## src/rtl/aes_sd_stream_ctrl.sv

```systemverilog
// Block-level stream wrapper around a word-serial AES core: power-up start, text load, result unload, hold.
// Optional WAIT_DONE watchdog enabled by defining AES_SD_CTRL_TIMEOUT_EN.
module aes_sd_stream_ctrl #(
    parameter int unsigned INIT_WAIT = 86,
    parameter logic [7:0]  DONE_CODE = 8'h10,
    parameter int unsigned TIMEOUT   = 255
) (
    input  logic         clk,
    input  logic         reset,
    input  logic         in_valid,
    output logic         in_ready,
    input  logic [127:0] in_text,
    input  logic [127:0] in_key,
    input  logic         in_mode,
    output logic         out_valid,
    input  logic         out_ready,
    output logic [127:0] out_text,
    output logic         out_error,
    output logic         core_start,
    output logic [31:0]  core_data_in,
    output logic [127:0] core_key_in,
    output logic         core_sel_enc_dec,
    input  logic [31:0]  core_data_out,
    input  logic [7:0]   core_signals
);

    typedef enum logic [2:0] {
        S_INIT_START, S_INIT_WAIT, S_IDLE, S_START,
        S_LOAD, S_WAIT_DONE, S_UNLOAD, S_HOLD
    } state_t;

    localparam logic [6:0] INIT_LAST = 7'(INIT_WAIT - 1);

    state_t       state, state_next;
    logic [6:0]   cnt, cnt_next;
    logic [127:0] text_reg;
    logic [127:0] key_reg;
    logic         mode_reg;
    logic         accept, capture, timeout_hit;
    logic [1:0]   cap_idx;

    function automatic logic [31:0] word_of(input logic [127:0] blk, input logic [1:0] idx);
        case (idx)
            2'd0:    word_of = blk[127:96];
            2'd1:    word_of = blk[95:64];
            2'd2:    word_of = blk[63:32];
            default: word_of = blk[31:0];
        endcase
    endfunction

`ifdef AES_SD_CTRL_TIMEOUT_EN
    localparam int TW = $clog2(TIMEOUT + 1);
    localparam logic [TW-1:0] TIMEOUT_LAST = TW'(TIMEOUT - 1);

    logic [TW-1:0] timer;
    logic          error_reg;

    always_ff @(posedge clk or negedge reset) begin
        if (!reset)                   timer <= '0;
        else if (state != S_WAIT_DONE) timer <= '0;
        else                          timer <= timer + 1'b1;
    end

    assign timeout_hit = (state == S_WAIT_DONE) && (core_signals != DONE_CODE) &&
                         (timer == TIMEOUT_LAST);

    always_ff @(posedge clk or negedge reset) begin
        if (!reset)                      error_reg <= 1'b0;
        else if (timeout_hit)            error_reg <= 1'b1;
        else if (out_valid && out_ready) error_reg <= 1'b0;
    end

    assign out_error = error_reg;
`else
    assign timeout_hit = 1'b0;
    assign out_error   = 1'b0;
`endif

    always_ff @(posedge clk or negedge reset) begin
        if (!reset) begin
            state <= S_INIT_START;
            cnt   <= '0;
        end else begin
            state <= state_next;
            cnt   <= cnt_next;
        end
    end

    always_comb begin
        state_next   = state;
        cnt_next     = cnt;
        in_ready     = 1'b0;
        core_start   = 1'b0;
        core_data_in = 32'h0;
        accept       = 1'b0;
        capture      = 1'b0;
        cap_idx      = 2'd0;
        case (state)
            S_INIT_START: begin
                core_start = 1'b1;
                if (cnt == 7'd1) begin
                    state_next = S_INIT_WAIT;
                    cnt_next   = '0;
                end else begin
                    cnt_next = cnt + 7'd1;
                end
            end
            S_INIT_WAIT: begin
                if (cnt == INIT_LAST) begin
                    state_next = S_IDLE;
                    cnt_next   = '0;
                end else begin
                    cnt_next = cnt + 7'd1;
                end
            end
            S_IDLE: begin
                in_ready = 1'b1;
                if (in_valid) begin
                    accept     = 1'b1;
                    state_next = S_START;
                    cnt_next   = '0;
                end
            end
            S_START: begin
                core_start = 1'b1;
                if (cnt == 7'd1) begin
                    state_next = S_LOAD;
                    cnt_next   = '0;
                end else begin
                    cnt_next = cnt + 7'd1;
                end
            end
            S_LOAD: begin
                core_data_in = word_of(text_reg, cnt[1:0]);
                if (cnt == 7'd3) begin
                    state_next = S_WAIT_DONE;
                    cnt_next   = '0;
                end else begin
                    cnt_next = cnt + 7'd1;
                end
            end
            S_WAIT_DONE: begin
                // The done cycle itself carries the first result word.
                if (core_signals == DONE_CODE) begin
                    capture    = 1'b1;
                    state_next = S_UNLOAD;
                    cnt_next   = 7'd1;
                end else if (timeout_hit) begin
                    state_next = S_HOLD;
                    cnt_next   = '0;
                end
            end
            S_UNLOAD: begin
                capture = 1'b1;
                cap_idx = cnt[1:0];
                if (cnt == 7'd3) begin
                    state_next = S_HOLD;
                    cnt_next   = '0;
                end else begin
                    cnt_next = cnt + 7'd1;
                end
            end
            S_HOLD: begin
                if (out_ready) state_next = S_IDLE;
            end
            default: begin
                state_next = S_INIT_START;
                cnt_next   = '0;
            end
        endcase
    end

    always_ff @(posedge clk or negedge reset) begin
        if (!reset) begin
            text_reg <= '0;
            key_reg  <= '0;
            mode_reg <= 1'b1;
            out_text <= '0;
        end else begin
            if (accept) begin
                text_reg <= in_text;
                key_reg  <= in_key;
                mode_reg <= in_mode;
            end
            if (capture) begin
                case (cap_idx)
                    2'd0:    out_text[127:96] <= core_data_out;
                    2'd1:    out_text[95:64]  <= core_data_out;
                    2'd2:    out_text[63:32]  <= core_data_out;
                    default: out_text[31:0]   <= core_data_out;
                endcase
            end else if (timeout_hit) begin
                out_text <= '0;
            end
        end
    end

    assign out_valid        = (state == S_HOLD);
    assign core_key_in      = key_reg;
    assign core_sel_enc_dec = mode_reg;

endmodule

```

## config.mk

```make
export PLATFORM = ihp-sg13g2
export DESIGN_NAME = aes_sd_stream_ctrl
export DESIGN_NICKNAME = d
export VERILOG_FILES = /design/src/rtl/aes_sd_stream_ctrl.sv
export SDC_FILE = /design/constraint.sdc
export NUM_CORES = 1
export LEC_CHECK = 0
export BUFFER_PORTS_ARGS = -buffer_cell sg13g2_buf_4
export CAP_MARGIN = 20
export CORE_ASPECT_RATIO = 1.5
export CORE_MARGIN = 24
export CORE_UTILIZATION = 35
export DETAILED_ROUTE_END_ITERATION = 16
export GPL_TIMING_DRIVEN = 0
export PLACE_DENSITY = 0.55
export SLEW_MARGIN = 10
export SYNTH_ARGS = -nofsm -noshare
export SYNTH_HDL_FRONTEND = slang
export SYNTH_SLANG_ARGS = --single-unit
```

## constraint.sdc

```tcl
create_clock -name clk -period 3.6 [get_ports clk]
set_input_delay 0.72 -clock clk [delete_from_list [all_inputs] [get_ports clk]]
set_output_delay 0.72 -clock clk [all_outputs]
set_load 0.05 [all_outputs]
```

# Word level (Yosys, flattened, before mapping)
# Index checks and enable logic that the tools add are counted.
[word_totals]
ff_bits = 395
elab_cells = 76
input_bits = 301
output_inout_bits = 293
[classes]
addsub = 1
n_bitwise = 1
n_reduce_logical = 13
muxes = 29
eq_ne = 23
[op_table]
columns = ["cell", "n"]
rows = [
  ["two-way mux 32 bit", 5],
  ["two-way mux 128 bit", 1],
  ["case mux 32 bit (3 select lines)", 1],
  ["two-way mux 7 bit", 5],
  ["case mux 7 bit (5 select lines)", 1],
  ["two-way mux 3 bit", 8],
  ["case mux 3 bit (8 select lines)", 1],
  ["!= test 2 bit (second input constant)", 7],
  ["equality test 3 bit (second input constant)", 4],
  ["equality test 8 x 5 -> 1 bit (second input constant)", 1],
  ["AND reduction 2 bit", 4],
  ["AND reduction 8 bit", 1],
  ["adder 7 x 1 -> 7 bit (second input constant)", 1],
  ["equality test 7 x 1 -> 1 bit (second input constant)", 1],
  ["equality test 7 x 2 -> 1 bit (second input constant)", 1],
  ["equality test 7 bit (second input constant)", 1],
  ["equality test 3 x 2 -> 1 bit (second input constant)", 2],
  ["two-way mux 1 bit", 5],
  ["nonzero test 5 bit", 1],
  ["equality test 2 x 1 -> 1 bit (second input constant)", 2],
  ["equality test 2 bit (second input constant)", 2],
  ["logical NOT 2 bit", 2],
  ["OR reduction 2 bit", 2],
  ["equality test 3 x 1 -> 1 bit (second input constant)", 1],
  ["7 further kinds", 7],
]

# Depth between registers and ports, before layout
# Gate-level depths: netlist of the first run.
[depth]
depth_word = 6
mapped_depth = 9
depth_no_buf = 5

# Worst setup path before layout of the first run
# OpenSTA, ideal clock, no wires.
[synth_timing]
path_kind = "reg2out"
start = "reg cnt[1]"
end = "out core_data_in[10]"
path_stages_with_launch = 5
n_path_buf = 2
setup_slack_ps = 1761
t_arrival_ps = 1119
path_cell_list = "dfrbpq_1 -> buf_4 -> buf_1 -> mux4_1 -> and2_1"
[synth_between]
elab_chain_cells = 3
[synth_lines]
columns = ["item", "line", "source"]
rows = [
  ["start, declared", "35", "logic [6:0] cnt, cnt_next;"],
  ["start signal, assigned", "85", "cnt <= cnt_next;"],
  ["equality test 2 bit (tied with other cells)", "43", "case (idx)"],
  ["case mux 32 bit (3 select lines) (*)", "43", ""],
  ["two-way mux 32 bit (*)", "98", "case (state)"],
  ["end, declared", "20", "output logic [31:0] core_data_in,"],
]
# Every way passes the cells marked *; elsewhere a longest branch is shown, timed or not.

# Worst setup path in the final report of the first run
[layout_timing]
start = "reg cnt[0]"
end = "out core_data_in[0]"
# Same word-level chain as after synthesis.

==> results of run 1 <==
metal layers:
metal | GRT usage, % | share of wire [%]
Metal5 | 0 | 0
Metal4 | 0.05063 | 0.50
Metal3 | 17.16 | 53
Metal2 | 19.86 | 47
area by class of cell:
cell class | instances | share of cell area (%)
flip-flops and latches | 395 | 45.45
repair buffers | 713 | 22.24
multi-input cells | 540 | 22.15
clock buffers | 66 | 7.031
plain buffers | 65 | 2.974
inverters | 10 | 0.1321
tie cells | 1 | 0.01705
cell families after synthesis:
group / count (synthesis)
AO/OA/AOI/OAI: 24
flip-flops: 395
buffers and inverters: 75
other: 1
XOR/XNOR: 2
AND/OR/NAND/NOR: 97
multiplexers: 417
through the flow:
step | power, W | utilization [%] | TNS (ns) | cell area [um2]
floorplan | 0.01440 | - | 0 | 30110
global placement | 0.01741 | 45.57 | -14.74 | 38710
detailed placement | 0.01752 | 46.61 | 0 | 39580
CTS | 0.02156 | 50.13 | 0 | 42580
global route | 0.02215 | 50.13 | 0 | 42580
finish | 0.02140 | 50.13 | 0 | 42580
how the worst max path moves through the flow:
stage	slack [ns]	cells past startpoint	to
4_1_cts	0.55	8	core_data_in[11]
3_3_place_gp	-0.16	1	core_key_in[21]
3_5_place_dp	0.91	8	core_data_in[11]
2_1_floorplan	1.76	4	core_data_in[10]
5_1_grt	0.44	8	core_data_in[11]
6_report	0.69	8	core_data_in[0]
where the power goes:
group / total, W / internal [W] / switching, W
logic: 0.00775 / 0.00360 / 0.00415
clock network: 0.00401 / 0.00266 / 0.00135
registers: 0.00964 / 0.00889 / 0.000746
synthesized netlist by cell type:
cell type	count	share of area [%]
nand2_1	5	0.12
nor2_2	2	0.072
nor3_2	2	0.11
and3_1	3	0.13
mux4_1	32	4.0
xor2_1	1	0.048
nor4_2	1	0.072
nor2b_1	5	0.15
nor2b_2	2	0.084
buf_8	35	2.7
nand3b_1	1	0.042
o21ai_1	6	0.18
buf_2	11	0.33
nand4_1	4	0.14
dfrbpq_1	395	64
a21oi_1	9	0.27
buf_16	4	0.60
mux2_2	2	0.13
a221oi_1	4	0.19
nand2b_1	2	0.060
mux2_1	383	23
nand3_1	7	0.21
xnor2_1	1	0.048
tielo	1	0.024
inv_2	1	0.024
a21o_1	2	0.084
and4_1	2	0.096
buf_4	7	0.34
and2_1	42	1.3
buf_1	8	0.19
nor2_1	8	0.19
or3_1	2	0.084
a22oi_1	3	0.11
inv_1	9	0.16
nor3_1	4	0.12
and2_2	1	0.036
nor4_1	4	0.14
critical path, stage by stage, from the launching register on:
cell      delay, ns
dfrbpq_1       0.17
buf_2          0.08
buf_2          0.08
buf_1          0.30
buf_2          0.22
buf_1          0.48
mux4_1         0.36
and2_1         0.10
buf_4          0.11
==> metrics, run 1 <==
CTS Buffer Depth=3; clock-pin slew on the worst setup and hold paths=0.03 ns; Area Growth Syn to Fin=41.39%; Non-Filler Instances=1790; max-slew violation count=0; final setup skew=0.005148 ns; # rows=94; sequential area share after synthesis=64.26%; CTS Hold Buffers Added=0; commonest non-fill, non-tap cell in the layout=buf_4; VDD IR max=0.006691 V; TAP cells=0; Routed Metal3 length=44530 um; post-route ant nets=0; Worst Max-Slew Pin Slew=0.5892 ns; number of detailed-route iterations in the first pass=4; grt ovf=0; H-tree Lvls=3; # clock sinks=395; maximum clock frequency=343.8 MHz; final hold viol count=0; Num CTS Buffers=59; Tot GR Track Use=9.225%; critical path required time=2.88 ns; post-cts sizing count=0; RSZ-0062 raised after global routing=no; maxcap violations=0; r2r endpoint=text_reg[31]; Min-Delay Endpoint=core_sel_enc_dec; latest clock arrival within the worst-skew pair=0.28 ns; Placed Cells=1724; multiplexer area fraction after synthesis=27.26%; # diodes=0; synthesis-stage register bit count=395; worst hold slack=0.3087 ns; HPWL after DPL=70310 um; Worst R2R Setup Slack=1.57 ns; layout cell share with drive strength beyond 1=40.56%; GPL Wtd Cong=0.5980; DRC Markers=0; Critical path origin=cnt[0]; DRT iter0 DRCs=351; drt total wl=84660 um; Pleak=3083 nW; total area of sequential cells=19350 um2; CP Class=reg -> out; post-layout min period=2.909 ns; CP Max Fanout=8; wire per inst=47.29 um; max-fanout violation count=0; Multi-input gate area=9433 um2; Compound-Gate Fraction of Synth Area=0.8371%; relative slew slack=76.50%; Yosys Warn Count=1; HP Class=reg -> reg; Metal2 WL=39700 um; largest net degree at the start of global routing=9; syn avg cell area=29.79 um2; post-synthesis xor/xnor area fraction=0.09640%; largest family of logic cells by synthesized area=multiplexers; Initial Utilization=35.45%; post-synth cell types=37; min-delay src=core_sel_enc_dec; Vias=10752; global-route wire length before repair=115900 um; Reg2Reg Depth=10; post-synthesis net count=1312; Final setup viols=0; post-synthesis simple-gate area fraction=3.133%; CP endpoint kind=output pin; I/O pins=594; core area=84940 um2; fin worst setup slack=0.6914 ns; die height=407.2 um; final worst-path cycle share=80.80%; Die ar.=117100 um2; WP data arrival=2.19 ns; port bufs=592; vias in the first global route=12464; Fill cells=4461; fin nets=2086; initial antenna violation count=0; PD cells=502.5 nW/um2; Cells after Synth=1011; CTS tree=built; hold depth=2; Die X=287.5 um; commonest non-fill, non-tap cells in the layout=buf_4, dfrbpq_1, mux2_1; reg2reg start=state[1]; outcome=completed; Setup Buffers After CTS=0; drt via density=6.007; worst slack at placement=0.9077 ns; Cell Area, Synth=30110 um2; DR WL Metal4=424 um; Startpoint Class=register; clock root buffer master=buf_16
No activity file was read; power rests on OpenSTA's default activity.
==> run 2: changes to the inputs <==
--- a/config.mk
+++ b/config.mk
@@ -5,6 +5,7 @@
 export SDC_FILE = /design/constraint.sdc
 export NUM_CORES = 1
 export LEC_CHECK = 0
+export ABC_AREA = 1
 export BUFFER_PORTS_ARGS = -buffer_cell sg13g2_buf_4
 export CAP_MARGIN = 20
 export CORE_ASPECT_RATIO = 1.5
==> constraint.sdc (replaced) <==
create_clock -name clk -period 2.75 [get_ports clk]
set_input_delay 0.55 -clock clk [delete_from_list [all_inputs] [get_ports clk]]
set_output_delay 0.55 -clock clk [all_outputs]
set_load 0.05 [all_outputs]
==> run 2 against run 1 <==
  * Routed wire length increased by 10%
  * Global-route usage increased by 1.0 points
  * Critical path type unchanged
  * Clock skew increased by 0.0024 ns
  * Highest routed layer is now Metal5
  * Via count up 17%
  * Critical endpoint is now core_data_in[1]
  * Clock-buffer cell count unchanged
==> metrics, run 2 <==
Metal2 WL=40680 um; # clock sinks=395; Routed Metal3 length=51670 um; initial antenna violation count=0; Fill cells=4588; Worst Max-Slew Pin Slew=0.3877 ns; PD cells=310.9 nW/um2; Cell Area, Synth=29840 um2; # diodes=0; HPWL after DPL=79120 um; worst path cell trace=buf_8, inv_1, nand2_1, buf_2, buf_1, buf_1, o21ai_1, a221oi_1, nor2_1, buf_4; RSZ-0062 raised after global routing=no; Final setup viols=0; I/O pins=594; synth top area cells=dfrbpq_1, mux2_1, a21oi_1; clock-pin slew on the worst setup and hold paths=0.03 ns; post-synthesis net count=1642; Yosys top cell area share=64.85%; port bufs=592; CP endpoint kind=output pin; die height=405.6 um; wire per inst=43.49 um; Placed Cells=2080; latest clock arrival within the worst-skew pair=0.29 ns; Die ar.=116200 um2; Synth top cells by count=dfrbpq_1, mux2_1, nor2_1; Top Family by Delay on Critical Path=buffers and inverters; CTS tree=built; post-layout min period=2.287 ns; post-route ant nets=0; max-slew violation count=0; grt ovf=0; layout cell share with drive strength beyond 1=34.39%; sequential area share after synthesis=64.85%; Cells after Synth=1341; CTS Hold Buffers Added=0; CP bufs+invs=6; VDD IR max=0.009222 V; Vias=12603; final hold viol count=0; DR WL Metal4=970 um; Pleak=2952 nW; maxcap violations=0; syn avg cell area=22.25 um2; number of detailed-route iterations in the first pass=5; final setup skew=0.007556 ns; CP max stage delay=0.26 ns; synthesis-stage register bit count=395; CP Class=reg -> out; Num CTS Buffers=59; GPL Wtd Cong=0.6209; dominant cell type by area after synthesis=dfrbpq_1; commonest non-fill, non-tap cell in the layout=buf_4; Tot GR Track Use=10.27%; Non-Filler Instances=2146; CTS Buffer Depth=3; CP dominant cell by count=buf_1; TAP cells=0; Crit-path slowest cell=o21ai_1; Power Total=0.01321 W; drt total wl=93330 um; Worst R2R Setup Slack=0.55 ns; Initial Utilization=35.66%; drt via density=5.873; final worst-path cycle share=83.17%; fin nets=2442; maximum clock frequency=437.2 MHz; core area=83690 um2; HP Class=reg -> reg; clock root buffer master=buf_16; global-route wire length before repair=127800 um; Die X=286.4 um; max-fanout violation count=0; Startpoint Class=register; largest net degree at the start of global routing=9; vias in the first global route=14404; WP data arrival=1.74 ns; # rows=93; post-cts sizing count=0; relative slew slack=84.54%; critical path required time=2.20 ns; CP Max Fanout=8; Area Growth Syn to Fin=42.40%; DRT iter0 DRCs=580; H-tree Lvls=3; Yosys Warn Count=1; Setup Buffers After CTS=0; outcome=completed; DRC Markers=0; count leader, synth=dfrbpq_1; post-synth cell types=27; Top FF cell, synth=dfrbpq_1; commonest non-fill, non-tap cells in the layout=buf_4, dfrbpq_1, mux2_1
## run 2: cell types whose count changed after synthesis, sizes merged, moves of 43 or more
cell / before / now
nand2: 5 / 78
inv: 10 / 85
and2: 43 / 0
nor2: 10 / 215
mux2: 385 / 224
a21oi: 9 / 173
## run 2: worst register-to-register path, delay by kind of cell (launching register included)
family,cells,stage delay [ns]
flip-flops,1,0.23
buffers and inverters,7,1.47
multiplexers,1,0.22
AND/OR/NAND/NOR,3,0.16
## run 2: per-stage QoR
stage / setup WS, ns / cell area (um2) / setup TNS, ns / utilization, % / hold slack (ns)
3_5_place_dp: 0.2752 / 39500 / 0 / 47.20 / 0.2829
2_1_floorplan: 1.149 / 29840 / 0 / - / 0.2675
6_report: 0.4629 / 42500 / 0 / 50.77 / 0.2905
5_1_grt: 0.2738 / 42500 / 0 / 50.77 / 0.3055
4_1_cts: 0.4191 / 42500 / 0 / 50.77 / 0.2906
3_3_place_gp: -0.6231 / 38430 / -185.31 / 45.92 / 0.2799
## run 2: path summary, 6_finish.rpt
check,from,to,cells past startpoint
min reg2reg,text_reg[46],text_reg[46],2
max in group asynchronous,reset,out_text[104],5
min,text_reg[46],text_reg[46],2
max reg2reg,state[0],text_reg[126],11
max,cnt[0],core_data_in[1],10
min in group asynchronous,reset,text_reg[97],3
## run 2: cell type report
cell class	instances	area [um2]	area share, %
buffer	83	1239	2.916
inverter	85	471.7	1.110
tie	1	7.258	0.01708
multi-input combinational	777	8773	20.64
timing repair buffer	739	9660	22.73
sequential	395	19350	45.54
clock buffer	66	2994	7.045
## run 2: power by group
part           internal (W)  switching, W
sequential          0.00750    0.00000879
clock               0.00348       0.00177
combinational      0.000244      0.000196
total                0.0112       0.00198
## run 2: per-layer routing
metal	part of all wire, %	GRT usage [%]
Metal2	44	20.44
Metal3	55	20.35
Metal4	1.0	0.1632
Metal5	0.0011	0
## run 2: cell families after synthesis
| family | count (synthesis) | share of synthesized area (%) |
|---|---|---|
| mux | 224 | 13.62 |
| flops | 395 | 64.85 |
| buf+inv | 168 | 5.734 |
| compound gates | 239 | 7.812 |
| xor+xnor | 1 | 0.04864 |
| simple gates | 313 | 7.916 |
| other cells | 1 | 0.02432 |
==> run 3: changes to the inputs <==
==> constraint.sdc (replaced) <==
create_clock -name clk -period 2.39 [get_ports clk]
set_input_delay 0.478 -clock clk [delete_from_list [all_inputs] [get_ports clk]]
set_output_delay 0.478 -clock clk [all_outputs]
set_load 0.05 [all_outputs]
==> run 3 against run 2 <==
  * Via count is 0.14% lower
  * Power grew 15%
  * Final area about the same
  * Global-route usage did not move
  * Die area is the same
  * Critical endpoint unchanged
  * Largest cell class unchanged
==> metrics, run 3 (synthesized netlist as in run 2, its figures left out) <==
outcome=completed; Worst Max-Slew Pin Slew=0.3989 ns; # rows=93; commonest non-fill, non-tap cells in the layout=buf_4, dfrbpq_1, mux2_1; port bufs=592; Vias=12585; number of detailed-route iterations in the first pass=4; reg2reg start=state[0]; die height=405.6 um; CTS Buffer Depth=3; Die X=286.4 um; CP endpoint kind=output pin; latest clock arrival within the worst-skew pair=0.28 ns; Routed Metal3 length=51690 um; VDD IR max=0.01059 V; CP Class=reg -> out; H-tree Lvls=3; maxcap violations=0; hold depth=2; final hold viol count=0; critical path required time=1.91 ns; Min-Delay Endpoint=text_reg[62]; HP Class=reg -> reg; final worst-path cycle share=92.57%; relative slew slack=84.09%; final setup skew=0.006801 ns; TAP cells=0; global-route wire length before repair=127800 um; post-route ant nets=0; Worst R2R Setup Slack=0.19 ns; Placed Cells=2080; clock root buffer master=buf_16; DRC Markers=0; fin nets=2442; Pleak=2952 nW; Num CTS Buffers=59; layout cell share with drive strength beyond 1=34.44%; Reg2Reg Depth=11; I/O pins=594; max-slew violation count=0; post-layout min period=2.213 ns; wire per inst=43.52 um; clock-pin slew on the worst setup and hold paths=0.03 ns; CTS tree=built; Non-Filler Instances=2146; max-fanout violation count=0; Setup Buffers After CTS=0; Startpoint Class=register; maximum clock frequency=452.0 MHz; worst hold slack=0.2906 ns; core area=83690 um2; PD cells=357.7 nW/um2; # clock sinks=395; DRT iter0 DRCs=580; Area Growth Syn to Fin=42.42%; Die ar.=116200 um2; min-delay src=text_reg[62]; HPWL after DPL=79120 um; Tot GR Track Use=10.27%; CP Max Fanout=8; vias in the first global route=14404; WP data arrival=1.73 ns; Final setup viols=0; DR WL Metal4=915 um; GPL Wtd Cong=0.6209; commonest non-fill, non-tap cell in the layout=buf_4; r2r endpoint=text_reg[126]; grt ovf=0; largest net degree at the start of global routing=9; # diodes=0; Initial Utilization=35.66%; initial antenna violation count=0; drt total wl=93390 um; post-route setup TNS=0 ns; Metal2 WL=40790 um; drt via density=5.864; RSZ-0062 raised after global routing=no
-- run 3: changes by cell type in the layout (fill, tap and decap cells not counted) --
cell     before  now
nand2_1      72   71
nand2_2       6    7
-- run 3: timing repair --
item | 4_1_cts | 5_1_grt
endpoints found under the hold margin | 0 | 0
endpoints found under the setup margin | 0 | 3
gates resized for setup | 0 | 1
hold buffers | 0 | 0
-- run 3: per-layer routing --
metal | track usage (%) | part of all wire [%] | vias up
Metal5 | 0 | 0 | -
Metal2 | 20.44 | 44 | 6000
Metal4 | 0.1632 | 0.98 | 0
Metal1 | - | - | 6465
Metal3 | 20.35 | 55 | 120
-- run 3: layout make-up --
class	instances	area [um2]
buffer	83	1239
clock buffer	66	2994
fill	4588	41200
inverter	85	471.7
multi-input combinational	777	8776
sequential	395	19350
tie	1	7.258
timing repair buffer	739	9660
-- run 3: worst max path at each step --
stage,cells after the start,to,slack [ns],start
finish,10,core_data_in[1],0.18,cnt[0]
detailed placement,9,text_reg[125],-0.01,in_valid
global placement,1,out_text[42],-0.91,reset
global route,11,text_reg[126],0.01,state[0]
CTS,11,text_reg[123],0.12,state[0]
floorplan,8,core_data_in[0],0.86,cnt[0]
-- run 3: per-stage QoR --
| step | area [um2] | power [W] | setup WS [ns] | utilization [%] |
|---|---|---|---|---|
| floorplan | 29840 | 0.008787 | 0.8608 | - |
| global placement | 38430 | 0.009230 | -0.9111 | 45.92 |
| detailed placement | 39500 | 0.009218 | -0.01276 | 47.20 |
| CTS | 42500 | 0.01525 | 0.1159 | 50.77 |
| global route | 42500 | 0.01550 | 0.01448 | 50.78 |
| finish | 42500 | 0.01520 | 0.1775 | 50.78 |
-- run 3: power breakdown --
group          switching [W]  total [W]  internal [W]
Clock                0.00204    0.00605       0.00401
Sequential         0.0000102    0.00864       0.00863
Combinational       0.000226   0.000507      0.000281
Total                0.00227     0.0152        0.0129
-- run 3: worst max-delay path: stages (launching register included) --
cell      delay, ns
dfrbpq_1       0.18
buf_8          0.08
inv_1          0.04
nand2_1        0.05
buf_2          0.12
buf_1          0.15
buf_1          0.25
o21ai_1        0.25
a221oi_1       0.08
nor2_1         0.09
buf_4          0.16
